### config.mk
export PLATFORM = ihp-sg13g2
export DESIGN_NAME = puzzle_board_ctrl_flat
export DESIGN_NICKNAME = d
export VERILOG_FILES = /design/src/rtl/puzzle_board_ctrl_if.sv /design/src/rtl/puzzle_board_ctrl.sv /design/src/flat_wrapper.sv
export SDC_FILE = /design/constraint.sdc
export NUM_CORES = 1
export LEC_CHECK = 0
export BUFFER_PORTS_ARGS = -buffer_cell sg13g2_buf_2
export CAP_MARGIN = 20
export CORE_ASPECT_RATIO = 0.6
export CORE_MARGIN = 24
export CORE_UTILIZATION = 59
export CTS_BUF_LIST = sg13g2_buf_16
export CTS_CLUSTER_DIAMETER = 200
export CTS_CLUSTER_SIZE = 8
export DETAILED_ROUTE_END_ITERATION = 6
export GPL_TIMING_DRIVEN = 0
export HOLD_SLACK_MARGIN = 0.02
export PLACE_DENSITY = 0.9
export SYNTH_ARGS = -nofsm -noshare
export SYNTH_HDL_FRONTEND = slang
export SYNTH_SLANG_ARGS = --single-unit
export TNS_END_PERCENT = 50
### constraint.sdc
create_clock -name clk -period 2.3 [get_ports clk]
set_input_delay 0.345 -clock clk [delete_from_list [all_inputs] [get_ports clk]]
set_output_delay 0.345 -clock clk [all_outputs]
set_load 0.02 [all_outputs]
### src/rtl/puzzle_board_ctrl_if.sv
// Button-pulse inputs and display/status outputs of the 3x3 sliding-puzzle board.
// The slave modport is the board controller; the master modport is the button/display side.
interface puzzle_board_ctrl_if #(
  parameter int MOVE_W = 10
);
  logic              start;
  logic              mv_up;
  logic              mv_down;
  logic              mv_left;
  logic              mv_right;
  logic [11:0]       row1;
  logic [11:0]       row2;
  logic [11:0]       row3;
  logic [3:0]        blank_pos;
  logic [MOVE_W-1:0] move_count;
  logic              busy;
  logic              solved;
  logic [1:0]        state;

  modport slave (
    input  start, mv_up, mv_down, mv_left, mv_right,
    output row1, row2, row3, blank_pos, move_count, busy, solved, state
  );

  modport master (
    output start, mv_up, mv_down, mv_left, mv_right,
    input  row1, row2, row3, blank_pos, move_count, busy, solved, state
  );
endinterface

### src/rtl/puzzle_board_ctrl.sv
// 3x3 sliding-puzzle board: LFSR-driven solvable shuffle, player moves, solved detection.
// Board cell i lives in r_board[i]; the blank is stored as value 0.
module puzzle_board_ctrl #(
  parameter int          SHUFFLE_MOVES = 64,
  parameter logic [15:0] LFSR_SEED     = 16'hACE1,
  parameter int          MOVE_W        = 10
) (
  input logic                clk,
  input logic                clr,
  puzzle_board_ctrl_if.slave pb
);

  typedef enum logic [1:0] {
    S_IDLE    = 2'd0,
    S_SHUFFLE = 2'd1,
    S_PLAY    = 2'd2,
    S_SOLVED  = 2'd3
  } state_t;

  localparam logic [35:0] SOLVED_BOARD = 36'h0_8765_4321;
  localparam logic [15:0] LFSR_INIT    = (LFSR_SEED == 16'h0000) ? 16'h0001 : LFSR_SEED;
  localparam logic [7:0]  SHUF_LOAD    = 8'(SHUFFLE_MOVES);

  // Direction encoding: 0 up, 1 down, 2 left, 3 right.
  function automatic logic f_legal(input logic [3:0] b, input logic [1:0] d);
    case (d)
      2'd0:    f_legal = (b >= 4'd3);
      2'd1:    f_legal = (b <= 4'd5);
      2'd2:    f_legal = ((b % 4'd3) != 4'd0);
      default: f_legal = ((b % 4'd3) != 4'd2);
    endcase
  endfunction

  function automatic logic [3:0] f_target(input logic [3:0] b, input logic [1:0] d);
    case (d)
      2'd0:    f_target = b - 4'd3;
      2'd1:    f_target = b + 4'd3;
      2'd2:    f_target = b - 4'd1;
      default: f_target = b + 4'd1;
    endcase
  endfunction

  function automatic logic [MOVE_W-1:0] f_sat_inc(input logic [MOVE_W-1:0] m);
    f_sat_inc = (m == '1) ? m : m + 1'b1;
  endfunction

  state_t            r_state, w_state_nxt;
  logic [8:0][3:0]   r_board, w_board_nxt;
  logic [3:0]        r_blank, w_blank_nxt;
  logic [7:0]        r_shuf_cnt, w_shuf_cnt_nxt;
  logic [MOVE_W-1:0] r_move_cnt, w_move_cnt_nxt;
  logic [15:0]       r_lfsr, w_lfsr_nxt;
  logic              r_busy, r_solved;
  logic [3:0]        w_mv_vec;
  logic [1:0]        w_play_dir, w_dir;
  logic              w_do_swap;
  logic [3:0]        w_tgt;

  always_ff @(posedge clk or posedge clr) begin
    if (clr) begin
      r_state    <= S_IDLE;
      r_board    <= SOLVED_BOARD;
      r_blank    <= 4'd8;
      r_shuf_cnt <= 8'd0;
      r_move_cnt <= '0;
      r_lfsr     <= LFSR_INIT;
      r_busy     <= 1'b0;
      r_solved   <= 1'b0;
    end else begin
      r_state    <= w_state_nxt;
      r_board    <= w_board_nxt;
      r_blank    <= w_blank_nxt;
      r_shuf_cnt <= w_shuf_cnt_nxt;
      r_move_cnt <= w_move_cnt_nxt;
      r_lfsr     <= w_lfsr_nxt;
      r_busy     <= (w_state_nxt == S_SHUFFLE);
      r_solved   <= (w_state_nxt == S_SOLVED);
    end
  end

  always_comb begin
    w_lfsr_nxt     = {r_lfsr[14:0], r_lfsr[15] ^ r_lfsr[13] ^ r_lfsr[12] ^ r_lfsr[10]};
    w_mv_vec       = {pb.mv_right, pb.mv_left, pb.mv_down, pb.mv_up};
    w_play_dir     = 2'd0;
    case (w_mv_vec)
      4'b0010: w_play_dir = 2'd1;
      4'b0100: w_play_dir = 2'd2;
      4'b1000: w_play_dir = 2'd3;
      default: w_play_dir = 2'd0;
    endcase

    w_state_nxt    = r_state;
    w_board_nxt    = r_board;
    w_blank_nxt    = r_blank;
    w_shuf_cnt_nxt = r_shuf_cnt;
    w_move_cnt_nxt = r_move_cnt;
    w_do_swap      = 1'b0;
    w_dir          = 2'd0;
    w_tgt          = r_blank;

    case (r_state)
      S_IDLE, S_SOLVED: begin
        if (pb.start) begin
          w_state_nxt    = S_SHUFFLE;
          w_shuf_cnt_nxt = SHUF_LOAD;
          w_move_cnt_nxt = '0;
        end
      end
      S_SHUFFLE: begin
        // A shuffle that happens to land back on the solved board keeps going one move at a time.
        if (r_shuf_cnt == 8'd0) begin
          if (r_board != SOLVED_BOARD) w_state_nxt    = S_PLAY;
          else                         w_shuf_cnt_nxt = 8'd1;
        end else begin
          w_dir = r_lfsr[1:0];
          if (f_legal(r_blank, w_dir)) begin
            w_do_swap      = 1'b1;
            w_shuf_cnt_nxt = r_shuf_cnt - 8'd1;
          end
        end
      end
      default: begin
        if (pb.start) begin
          w_state_nxt    = S_SHUFFLE;
          w_shuf_cnt_nxt = SHUF_LOAD;
          w_move_cnt_nxt = '0;
        end else if (r_board == SOLVED_BOARD) begin
          w_state_nxt = S_SOLVED;
        end else if ($onehot(w_mv_vec) && f_legal(r_blank, w_play_dir)) begin
          w_dir          = w_play_dir;
          w_do_swap      = 1'b1;
          w_move_cnt_nxt = f_sat_inc(r_move_cnt);
        end
      end
    endcase

    if (w_do_swap) begin
      w_tgt                = f_target(r_blank, w_dir);
      w_board_nxt[r_blank] = r_board[w_tgt];
      w_board_nxt[w_tgt]   = 4'd0;
      w_blank_nxt          = w_tgt;
    end
  end

  assign pb.row1       = {r_board[0], r_board[1], r_board[2]};
  assign pb.row2       = {r_board[3], r_board[4], r_board[5]};
  assign pb.row3       = {r_board[6], r_board[7], r_board[8]};
  assign pb.blank_pos  = r_blank;
  assign pb.move_count = r_move_cnt;
  assign pb.busy       = r_busy;
  assign pb.solved     = r_solved;
  assign pb.state      = r_state;

endmodule
### src/flat_wrapper.sv
// flat-port wrapper written by rule: the top's interface ports become plain ports
module puzzle_board_ctrl_flat 
#(
  parameter int          SHUFFLE_MOVES = 64,
  parameter logic [15:0] LFSR_SEED     = 16'hACE1,
  parameter int          MOVE_W        = 10
)
  (clk, clr, pb_start, pb_mv_up, pb_mv_down, pb_mv_left, pb_mv_right, pb_row1, pb_row2, pb_row3, pb_blank_pos, pb_move_count, pb_busy, pb_solved, pb_state);
  puzzle_board_ctrl_if #(.MOVE_W(MOVE_W)) pb_i ();
  input logic clk;
  input logic clr;
  input wire logic [$bits(pb_i.start)-1:0] pb_start;
  input wire logic [$bits(pb_i.mv_up)-1:0] pb_mv_up;
  input wire logic [$bits(pb_i.mv_down)-1:0] pb_mv_down;
  input wire logic [$bits(pb_i.mv_left)-1:0] pb_mv_left;
  input wire logic [$bits(pb_i.mv_right)-1:0] pb_mv_right;
  output wire logic [$bits(pb_i.row1)-1:0] pb_row1;
  output wire logic [$bits(pb_i.row2)-1:0] pb_row2;
  output wire logic [$bits(pb_i.row3)-1:0] pb_row3;
  output wire logic [$bits(pb_i.blank_pos)-1:0] pb_blank_pos;
  output wire logic [$bits(pb_i.move_count)-1:0] pb_move_count;
  output wire logic [$bits(pb_i.busy)-1:0] pb_busy;
  output wire logic [$bits(pb_i.solved)-1:0] pb_solved;
  output wire logic [$bits(pb_i.state)-1:0] pb_state;
  assign pb_i.start = pb_start;
  assign pb_i.mv_up = pb_mv_up;
  assign pb_i.mv_down = pb_mv_down;
  assign pb_i.mv_left = pb_mv_left;
  assign pb_i.mv_right = pb_mv_right;
  assign pb_row1 = pb_i.row1;
  assign pb_row2 = pb_i.row2;
  assign pb_row3 = pb_i.row3;
  assign pb_blank_pos = pb_i.blank_pos;
  assign pb_move_count = pb_i.move_count;
  assign pb_busy = pb_i.busy;
  assign pb_solved = pb_i.solved;
  assign pb_state = pb_i.state;
  puzzle_board_ctrl #(.SHUFFLE_MOVES(SHUFFLE_MOVES), .LFSR_SEED(LFSR_SEED), .MOVE_W(MOVE_W)) u_core (.clk(clk), .clr(clr), .pb(pb_i));
endmodule
==> impl_metrics.py, run 1 <==
metrics = {
    "die": {
        "ios": 61,
        "num_rows": 24,
        "die_w_microns": 204,
        "die_h_microns": 142,
        "n_tap_cell": 0,
        "dieArea_sq_mm": 0.0289,
        "initial_core_util_pct": 61.0,
        "core_area_sq_mm": 0.0142,
    },
    "synthesis": {
        "synth.largest_area_cell": "dfrbpq_1",
        "yosysUniqueCellTypes": 37,
        "synth.area.mux_share_pct": 5.76,
        "synth_compound_area_share_pct": 16.9,
        "yosys.area_share.simple_pct": 23.3,
        "synth_warnings": 1,
        "synth_xor_area_share_pct": 2.52,
        "synth-seq-cells": 78,
        "synthCells": 563,
        "ys_seq_area_share_pct": 44.2,
        "syn_avg_cell_area_sq_um": 15.3,
        "syn_area_sq_mm": 0.00864,
        "syn-num-nets": 570,
        "synth_top_area_share_pct": 44.2,
        "netlist_top_cells_area": "dfrbpq_1, o21ai_1, mux2_1",
        "synth_comb_area_leader": "simple AND/OR/NAND/NOR gates",
    },
    "clock_network": {
        "cts_tree": "built",
        "cts_sinks": 78,
        "clk_latency_ps": 220,
        "hold_buffers": 0,
        "cts_made_buffers": 17,
        "clockRootBuffer": "buf_16",
        "cts_buffer_depth": 2,
        "cts.reportedPaths.clkPinSlew_ps": 30,
        "htree_levels": 4,
    },
    "finish": {
        "drive_gt1_share_pct": 23.7,
        "diodes": 0,
        "num-fill-cells": 458,
        "regArea_sq_mm": 0.00384,
        "multi_input_area_sq_mm": 0.00440,
        "mostFrequentLayoutCells": "buf_1, buf_2, dfrbpq_1, o21ai_1, inv_1",
        "stdcell_area_sq_mm": 0.0113,
        "final_common_cell": "buf_1",
        "area_growth_pct": 31.1,
        "nNetsFinal": 758,
    },
    "worst_setup_path": {
        "required_ps": 2360,
        "critPathLaunch": "pb_mv_down",
        "slowest_delay_ps": 240,
        "path_cells": "buf_2 > nor2_2 > o21ai_1 > buf_2 > a21o_2 > or3_1 > buf_1 > nand2b_1 > a221oi_1 > buf_4 > buf_1 > buf_1 > mux2_1 > a22oi_1 > o21ai_1 > nand3_1 > buf_2 > buf_8 > o21ai_1",
        "cp-start-kind": "input pin",
        "slowest_stage": "a221oi_1",
        "path_depth": 19,
        "r2r-end": "u_core.pb.row3[8]",
        "ff2ff_setup_slack_ps": -430,
        "end_kind": "flop",
        "worstPathMaxFanout": 8,
        "worst_ep_arrival_time_ps": 2800,
        "crit_family": "buffers and inverters",
        "timing.rr.start": "u_core.r_shuf_cnt[6]",
        "path_buf_inv": 8,
        "r2r_cells": 17,
        "path_class": "input pin to flop",
    },
    "global_routing": {
        "grt_max_degree": 17,
        "grt_pass1_wl_microns": 38800,
        "grt_pass1_vias": 5144,
        "antenna_found_initial": 0,
        "grt_usage_pct": 12.1,
        "grt_overflow_total": 0,
    },
    "timing": {
        "worst_pin_slew_ps": 529,
        "rsz0062_at_grt": "yes",
        "drv_fanout": 1,
        "setup_viol": 38,
        "setup-tns-final_ps": -12060,
        "hold_viol": 0,
        "fmax_mhz": 365,
        "slew_violations": 0,
        "setup_ws_ps": -440,
        "period_share_pct": 119,
        "clock_skew_ps": 5.23,
        "timing.slew.headroom_pct": 78.9,
        "fin_crit_ps": 2740,
    },
    "placement": {
        "dp_hpwl_microns": 17100,
        "io_buffers": 59,
        "place_congestion": 0.558,
        "pre_cts_ws_ps": -911,
        "place_area_sq_mm": 0.00945,
    },
    "pwr": {
        "intPower_uw": 5100,
        "p_sw_uw": 3170,
        "ir_drop_mv": 6.44,
        "power_frac_comb_pct": 49.8,
        "switching_share_pct": 38.3,
        "power_density_mw_per_mm2": 729,
        "pwr-share-clk_pct": 18.8,
        "p_seq_share_pct": 31.4,
        "p_leak_uw": 0.295,
    },
    "min_path": {
        "min_path_cells": 0,
        "hp-start": "u_core.r_lfsr[3]",
        "min_path_type": "flop to flop",
        "hold_end": "u_core.r_lfsr[4]",
    },
    "detailed_routing": {
        "drtIter0Drc": 1040,
        "drcViolationCount": 0,
        "vias": 6068,
        "ant_nets": 0,
        "dr.pass1.iters": 5,
        "viasPerCell": 8.08,
        "wire_per_inst_microns": 40.3,
        "wirelength_microns": 30300,
    },
    "run": {
        "maxCapViolations": 0,
    },
    "outcome": {
        "status": "complete, but fails checks",
        "violations": "fanout limit, setup timing",
    },
}
## cell usage after synthesis (all sizes together)
master and count:
or4 1, mux4 4, nor4 20, nand2 42
nor3 15, xor2 1, mux2 19, o21ai 62
nand3b 6, or2 7, inv 48, xnor2 14
nor2 40, a21o 20, nand4 4, buf 35
nor2b 16, dfrbpq 78, a22oi 11, nand2b 14
nand3 31, or3 4, and2 15, and4 4
and3 2, a221oi 10, a21oi 40
## cells by family (layout without fill, tap and decap cells)
logic type | Yosys count | count (layout)
simple gates | 221 | 221
compound gates | 143 | 143
buf+inv | 83 | 271
flops | 78 | 78
mux | 23 | 23
xor+xnor | 15 | 15
## how the worst max path moves through the flow
stage                         endpoint  slack, ps
floorplan           u_core.pb.row2[10]        150
global placement     u_core.pb.row3[5]       -310
detailed placement   u_core.pb.row3[4]       -910
CTS                 u_core.pb.row2[10]         -8
global route         u_core.pb.row3[8]       -480
finish               u_core.pb.row3[8]       -440
## state kept, by name, summed over array words and instances (netlist names)
signal	count
u_core.pb.state	2
u_core.pb.row1	12
u_core.r_lfsr	16
u_core.pb.row2	12
u_core.pb.solved	1
u_core.pb.busy	1
u_core.r_shuf_cnt	8
u_core.pb.row3	12
u_core.pb.move_count	10
u_core.pb.blank_pos	4
## power groups by stage
stage	logic, uW	registers [uW]	clock network, uW
4_1_cts	3440	2550	1520
2_1_floorplan	1870	2570	0
6_report	4110	2600	1550
3_5_place_dp	2880	2530	0
5_1_grt	4250	2610	1610
3_3_place_gp	2640	2530	0
## metrics by stage
stage	total power, uW	utilization (%)	cells	hold WS, ps
finish	8260	80.0	751	192
global route	8470	80.0	751	183
CTS	7500	77.7	725	185
detailed placement	5420	66.8	660	186
global placement	5170	64.8	622	185
floorplan	4440	-	563	184
## final cells by class
| cell class | instances | area share, % |
|---|---|---|
| plain buffers | 32 | 3.40 |
| inverters | 48 | 2.34 |
| clock buffers | 17 | 6.81 |
| repair buffers | 172 | 14.6 |
| multi-input cells | 402 | 38.8 |
| clock inverters | 2 | 0.0961 |
| flip-flops and latches | 78 | 33.9 |
## timing repair
action,4_1_cts,5_1_grt
gates resized for setup,76,27
setup buffers,49,29
endpoints found under the setup margin,42,38
pin swaps,25,40
## layer usage
layer	GRT usage, %	wire length [microns]
Metal2	28.6	11900
Metal3	18.4	12400
Metal5	0.395	803
Metal4	2.48	5190
No activity file was read; power rests on OpenSTA's default activity.
==> run 2: changes to the inputs <==
==> constraint.sdc (replaced) <==
create_clock -name clk -period 2.3 [get_ports clk]
set_input_delay 0.23 -clock clk [delete_from_list [all_inputs] [get_ports clk]]
set_output_delay 0.23 -clock clk [all_outputs]
set_load 0.02 [all_outputs]
==> impl_metrics.py, run 2 (synthesized netlist as in run 1, its figures left out) <==
metrics = {
    "detailed_routing": {
        "drcViolationCount": 0,
        "wirelength_microns": 32000,
        "wire_per_inst_microns": 42.4,
        "vias": 6311,
        "ant_nets": 0,
        "drtIter0Drc": 1263,
        "dr.pass1.iters": 5,
        "viasPerCell": 8.35,
    },
    "clock_network": {
        "hold_buffers": 0,
        "htree_levels": 4,
        "clockRootBuffer": "buf_16",
        "cts.reportedPaths.clkPinSlew_ps": 20,
        "clk_latency_ps": 220,
        "cts_sinks": 78,
        "cts_made_buffers": 17,
        "cts_tree": "built",
        "cts_buffer_depth": 2,
    },
    "die": {
        "ios": 61,
        "num_rows": 24,
        "die_w_microns": 204,
        "n_tap_cell": 0,
        "core_area_sq_mm": 0.0142,
        "dieArea_sq_mm": 0.0289,
        "initial_core_util_pct": 61.0,
        "die_h_microns": 142,
    },
    "global_routing": {
        "grt_overflow_total": 0,
        "grt_max_degree": 17,
        "grt_usage_pct": 12.1,
        "grt_pass1_wl_microns": 38800,
        "grt_pass1_vias": 5148,
        "antenna_found_initial": 0,
    },
    "pwr": {
        "p_leak_uw": 0.293,
        "power_density_mw_per_mm2": 746,
        "ir_drop_mv": 12.3,
    },
    "worst_setup_path": {
        "worstPathMaxFanout": 8,
        "path_class": "input pin to flop",
        "path_buf_inv": 6,
        "r2r_cells": 16,
        "path_depth": 17,
        "cp-start-kind": "input pin",
        "crit_family": "simple AND/OR/NAND/NOR gates",
        "path_cells": "buf_2 > nor2b_2 > o21ai_1 > a21o_1 > nor4_1 > a21oi_2 > buf_8 > xnor2_1 > nand3_1 > buf_4 > xnor2_1 > buf_1 > nand3_1 > nand3_1 > buf_2 > buf_8 > mux2_1",
        "required_ps": 2380,
        "end_kind": "flop",
        "slowest_delay_ps": 310,
        "worst_ep_arrival_time_ps": 2800,
        "crit_top_cell": "nand3_1",
        "slowest_stage": "nor4_1",
    },
    "timing": {
        "clock_skew_ps": 13.8,
        "fin_crit_ps": 2720,
        "slew_violations": 0,
        "worst_pin_slew_ps": 556,
        "setup_viol": 39,
        "hold_viol": 0,
        "rsz0062_at_grt": "yes",
        "timing.slew.headroom_pct": 77.8,
        "setup_ws_ps": -418,
        "fmax_mhz": 368,
        "period_share_pct": 118,
        "drv_fanout": 1,
        "whs_ps": 189,
    },
    "placement": {
        "place_area_sq_mm": 0.00945,
        "io_buffers": 59,
        "pre_cts_ws_ps": -911,
        "dp_hpwl_microns": 17100,
        "place_congestion": 0.558,
    },
    "finish": {
        "area_growth_pct": 32.0,
        "diodes": 0,
        "largest-register": "u_core.r_lfsr",
        "largest_register_ffs": 16,
        "mostFrequentLayoutCells": "buf_1, buf_2, dfrbpq_1, o21ai_1, inv_1",
        "stdcell_area_sq_mm": 0.0114,
        "drive_gt1_share_pct": 23.3,
        "nNetsFinal": 763,
        "final_common_cell": "buf_1",
    },
    "min_path": {
        "min_path_cells": 0,
        "min_path_type": "flop to flop",
    },
    "run": {
        "maxCapViolations": 0,
    },
    "outcome": {
        "violations": "fanout limit, setup timing",
        "status": "complete, but fails checks",
    },
}
-- run 2: changes by cell type in the layout (fill, tap and decap cells not counted), moves of 2 or more --
cell	previous run	this run
buf_2	82	78
buf_4	9	7
buf_8	12	14
and2_1	15	13
and2_2	0	2
buf_1	97	105
-- run 2: final cells by class --
type | instances | area [sq um]
sequential | 78 | 3840
clock buffer | 17 | 771
inverter | 48 | 265
clock inverter | 2 | 10.9
fill | 435 | 2750
multi-input combinational | 402 | 4390
buffer | 31 | 370
timing repair buffer | 178 | 1760
-- run 2: per-layer routing --
metal | wire [microns] | global-route usage (%)
Metal3 | 12600 | 18.5
Metal5 | 1050 | 0.347
Metal2 | 12000 | 28.1
Metal4 | 6360 | 3.09
-- run 2: worst paths after layout --
kind | end | start | slack [ps]
worst max-delay path | u_core.pb.row2[8] | pb_mv_right | -420
worst min-delay path | u_core.r_lfsr[4] | u_core.r_lfsr[3] | 190
worst max register to register | u_core.pb.row3[5] | u_core.pb.blank_pos[1] | -390
worst min register to register | u_core.r_lfsr[4] | u_core.r_lfsr[3] | 190
max in group asynchronous | u_core.r_lfsr[6] | clr | 1050
min in group asynchronous | u_core.pb.row3[8] | clr | 590
-- run 2: where the power goes --
| group | switching, uW | internal (uW) |
|---|---|---|
| registers | 280 | 2320 |
| logic | 2540 | 1820 |
| clock network | 480 | 1070 |
| total | 3300 | 5210 |
-- run 2: stage by stage --
stage                     util [%]  setup TNS, ps  total power, uW  cells
after detailed placement      66.8         -24640             5420    660
after floorplan                  -              0             4440    563
final                         80.6         -12380             8510    756
after CTS                     77.4          -7.92             7500    724
after global routing          80.6         -15860             8690    756
after global placement        64.8          -1890             5170    622
-- run 2: what timing repair did --
item,in CTS,in global routing
hold endpoints to repair,0,0
endpoints found under the setup margin,42,41
gates resized for setup,74,32
setup buffers,48,35
pin swaps,26,31
==> run 3: changes to the inputs <==
CORE_UTILIZATION = 40   (was 59)
PLACE_DENSITY = 0.67   (was 0.9)
==> impl_metrics.py, run 3 (synthesized netlist as in run 1, its figures left out) <==
metrics = {
    "timing": {
        "period_share_pct": 107,
        "whs_ps": 191,
        "timing.slew.headroom_pct": 78.9,
        "clock_skew_ps": 7.54,
        "rsz0062_at_grt": "yes",
        "fmax_mhz": 405,
        "fin_crit_ps": 2470,
        "drv_fanout": 1,
        "setup_viol": 33,
        "setup_ws_ps": -170,
        "worst_pin_slew_ps": 529,
        "hold_viol": 0,
        "slew_violations": 0,
        "setup-tns-final_ps": -3440,
    },
    "finish": {
        "area_growth_pct": 29.7,
        "drive_gt1_share_pct": 23.3,
        "largest-register": "u_core.r_lfsr",
        "num-fill-cells": 1136,
        "nNetsFinal": 738,
        "diodes": 0,
        "utilization_pct": 53.9,
        "final_common_cell": "buf_1",
        "mostFrequentLayoutCells": "buf_1, buf_2, dfrbpq_1, o21ai_1, inv_1",
        "largest_register_ffs": 16,
    },
    "min_path": {
        "min_path_cells": 0,
        "min_path_type": "flop to flop",
        "hp-start": "u_core.r_lfsr[2]",
    },
    "pwr": {
        "total_power_uw": 7940,
        "power_density_mw_per_mm2": 709,
        "p_leak_uw": 0.683,
        "ir_drop_mv": 18.4,
    },
    "global_routing": {
        "grt_pass1_vias": 4862,
        "grt_max_degree": 17,
        "grt_usage_pct": 7.57,
        "grt_pass1_wl_microns": 34100,
        "antenna_found_initial": 0,
        "grt_overflow_total": 0,
    },
    "detailed_routing": {
        "ant_nets": 0,
        "vias": 4839,
        "wirelength_microns": 22600,
        "wire_per_inst_microns": 30.9,
        "viasPerCell": 6.62,
        "dr.pass1.iters": 4,
        "drcViolationCount": 0,
        "drtIter0Drc": 384,
    },
    "worst_setup_path": {
        "critPathLaunch": "u_core.pb.blank_pos[3]",
        "r2r_cells": 18,
        "required_ps": 2390,
        "path_class": "flop to flop",
        "timing.rr.start": "u_core.pb.blank_pos[3]",
        "end_kind": "flop",
        "worst_ep_arrival_time_ps": 2560,
        "cp-start-kind": "flop",
        "worstPathMaxFanout": 8,
    },
    "run": {
        "maxCapViolations": 0,
    },
    "clock_network": {
        "cts_made_buffers": 17,
        "htree_levels": 4,
        "clockRootBuffer": "buf_16",
        "cts_sinks": 78,
        "cts_buffer_depth": 2,
        "clk_latency_ps": 210,
        "cts.reportedPaths.clkPinSlew_ps": 30,
        "hold_buffers": 0,
        "cts_tree": "built",
    },
    "die": {
        "ios": 61,
        "dieArea_sq_mm": 0.0385,
        "initial_core_util_pct": 41.6,
        "die_h_microns": 162,
        "n_tap_cell": 0,
        "num_rows": 29,
        "die_w_microns": 238,
        "core_area_sq_mm": 0.0208,
    },
    "placement": {
        "pre_cts_ws_ps": -891,
        "place_congestion": 0.481,
        "dp_hpwl_microns": 16700,
        "io_buffers": 59,
    },
    "outcome": {
        "status": "complete, but fails checks",
        "violations": "fanout limit, setup timing",
    },
}
==> run 3: changes by cell type in the layout (fill, tap and decap cells not counted), moves of 3 or more <==
cell / change
a21oi_1: -3
a21oi_2: +3
buf_1: -19
buf_2: -6
==> run 3: final cells by class <==
cell class	instances	area, sq um	area share, %
buffer	33	388	3.47
clock buffer	17	771	6.88
clock inverter	2	10.9	0.0972
inverter	48	267	2.38
multi-input combinational	402	4390	39.2
sequential	78	3840	34.3
timing repair buffer	151	1530	13.7
==> run 3: path summary, 6_finish.rpt <==
path,to,slack (ps)
max,u_core.pb.row2[0],-170
min,u_core.r_lfsr[3],190
max reg2reg,u_core.pb.row2[0],-170
min reg2reg,u_core.r_lfsr[3],190
max in group asynchronous,u_core.pb.row2[10],1160
min in group asynchronous,u_core.pb.row3[3],380
==> run 3: routing by layer <==
metal	track usage, %	up-vias	wire (microns)
Metal1	-	2360	-
Metal2	17.3	2255	10800
Metal3	13.2	207	10700
Metal4	0.102	17	887
Metal5	0.0707	-	185
==> run 3: power by group <==
part	switching (uW)	total, uW	internal (uW)
Clock	453	1520	1070
Combinational	2070	3830	1760
Sequential	253	2590	2330
Total	2770	7940	5160
==> run 3: critical path, stage by stage, from the launching register on <==
cell	delay (ps)
dfrbpq_2	200
buf_16	80
or2_2	150
a21oi_2	80
a221oi_1	100
buf_1	100
nor4_2	210
nor3_2	90
a221oi_1	210
buf_4	170
buf_1	90
buf_8	80
mux2_1	160
a21o_1	120
a22oi_1	70
nand3_1	110
buf_2	110
buf_8	90
mux2_1	120
==> run 3: through the flow <==
| step | instance area, sq um | std cells |
|---|---|---|
| floorplan | 8640 | 563 |
| global placement | 9170 | 622 |
| detailed placement | 9450 | 660 |
| CTS | 11000 | 713 |
| global route | 11200 | 731 |
| finish | 11200 | 731 |
==> run 3: repair_timing <==
action	CTS	global route
setup buffers	34	24
pin swaps	24	30
gates resized for setup	66	31
endpoints found under the setup margin	40	36
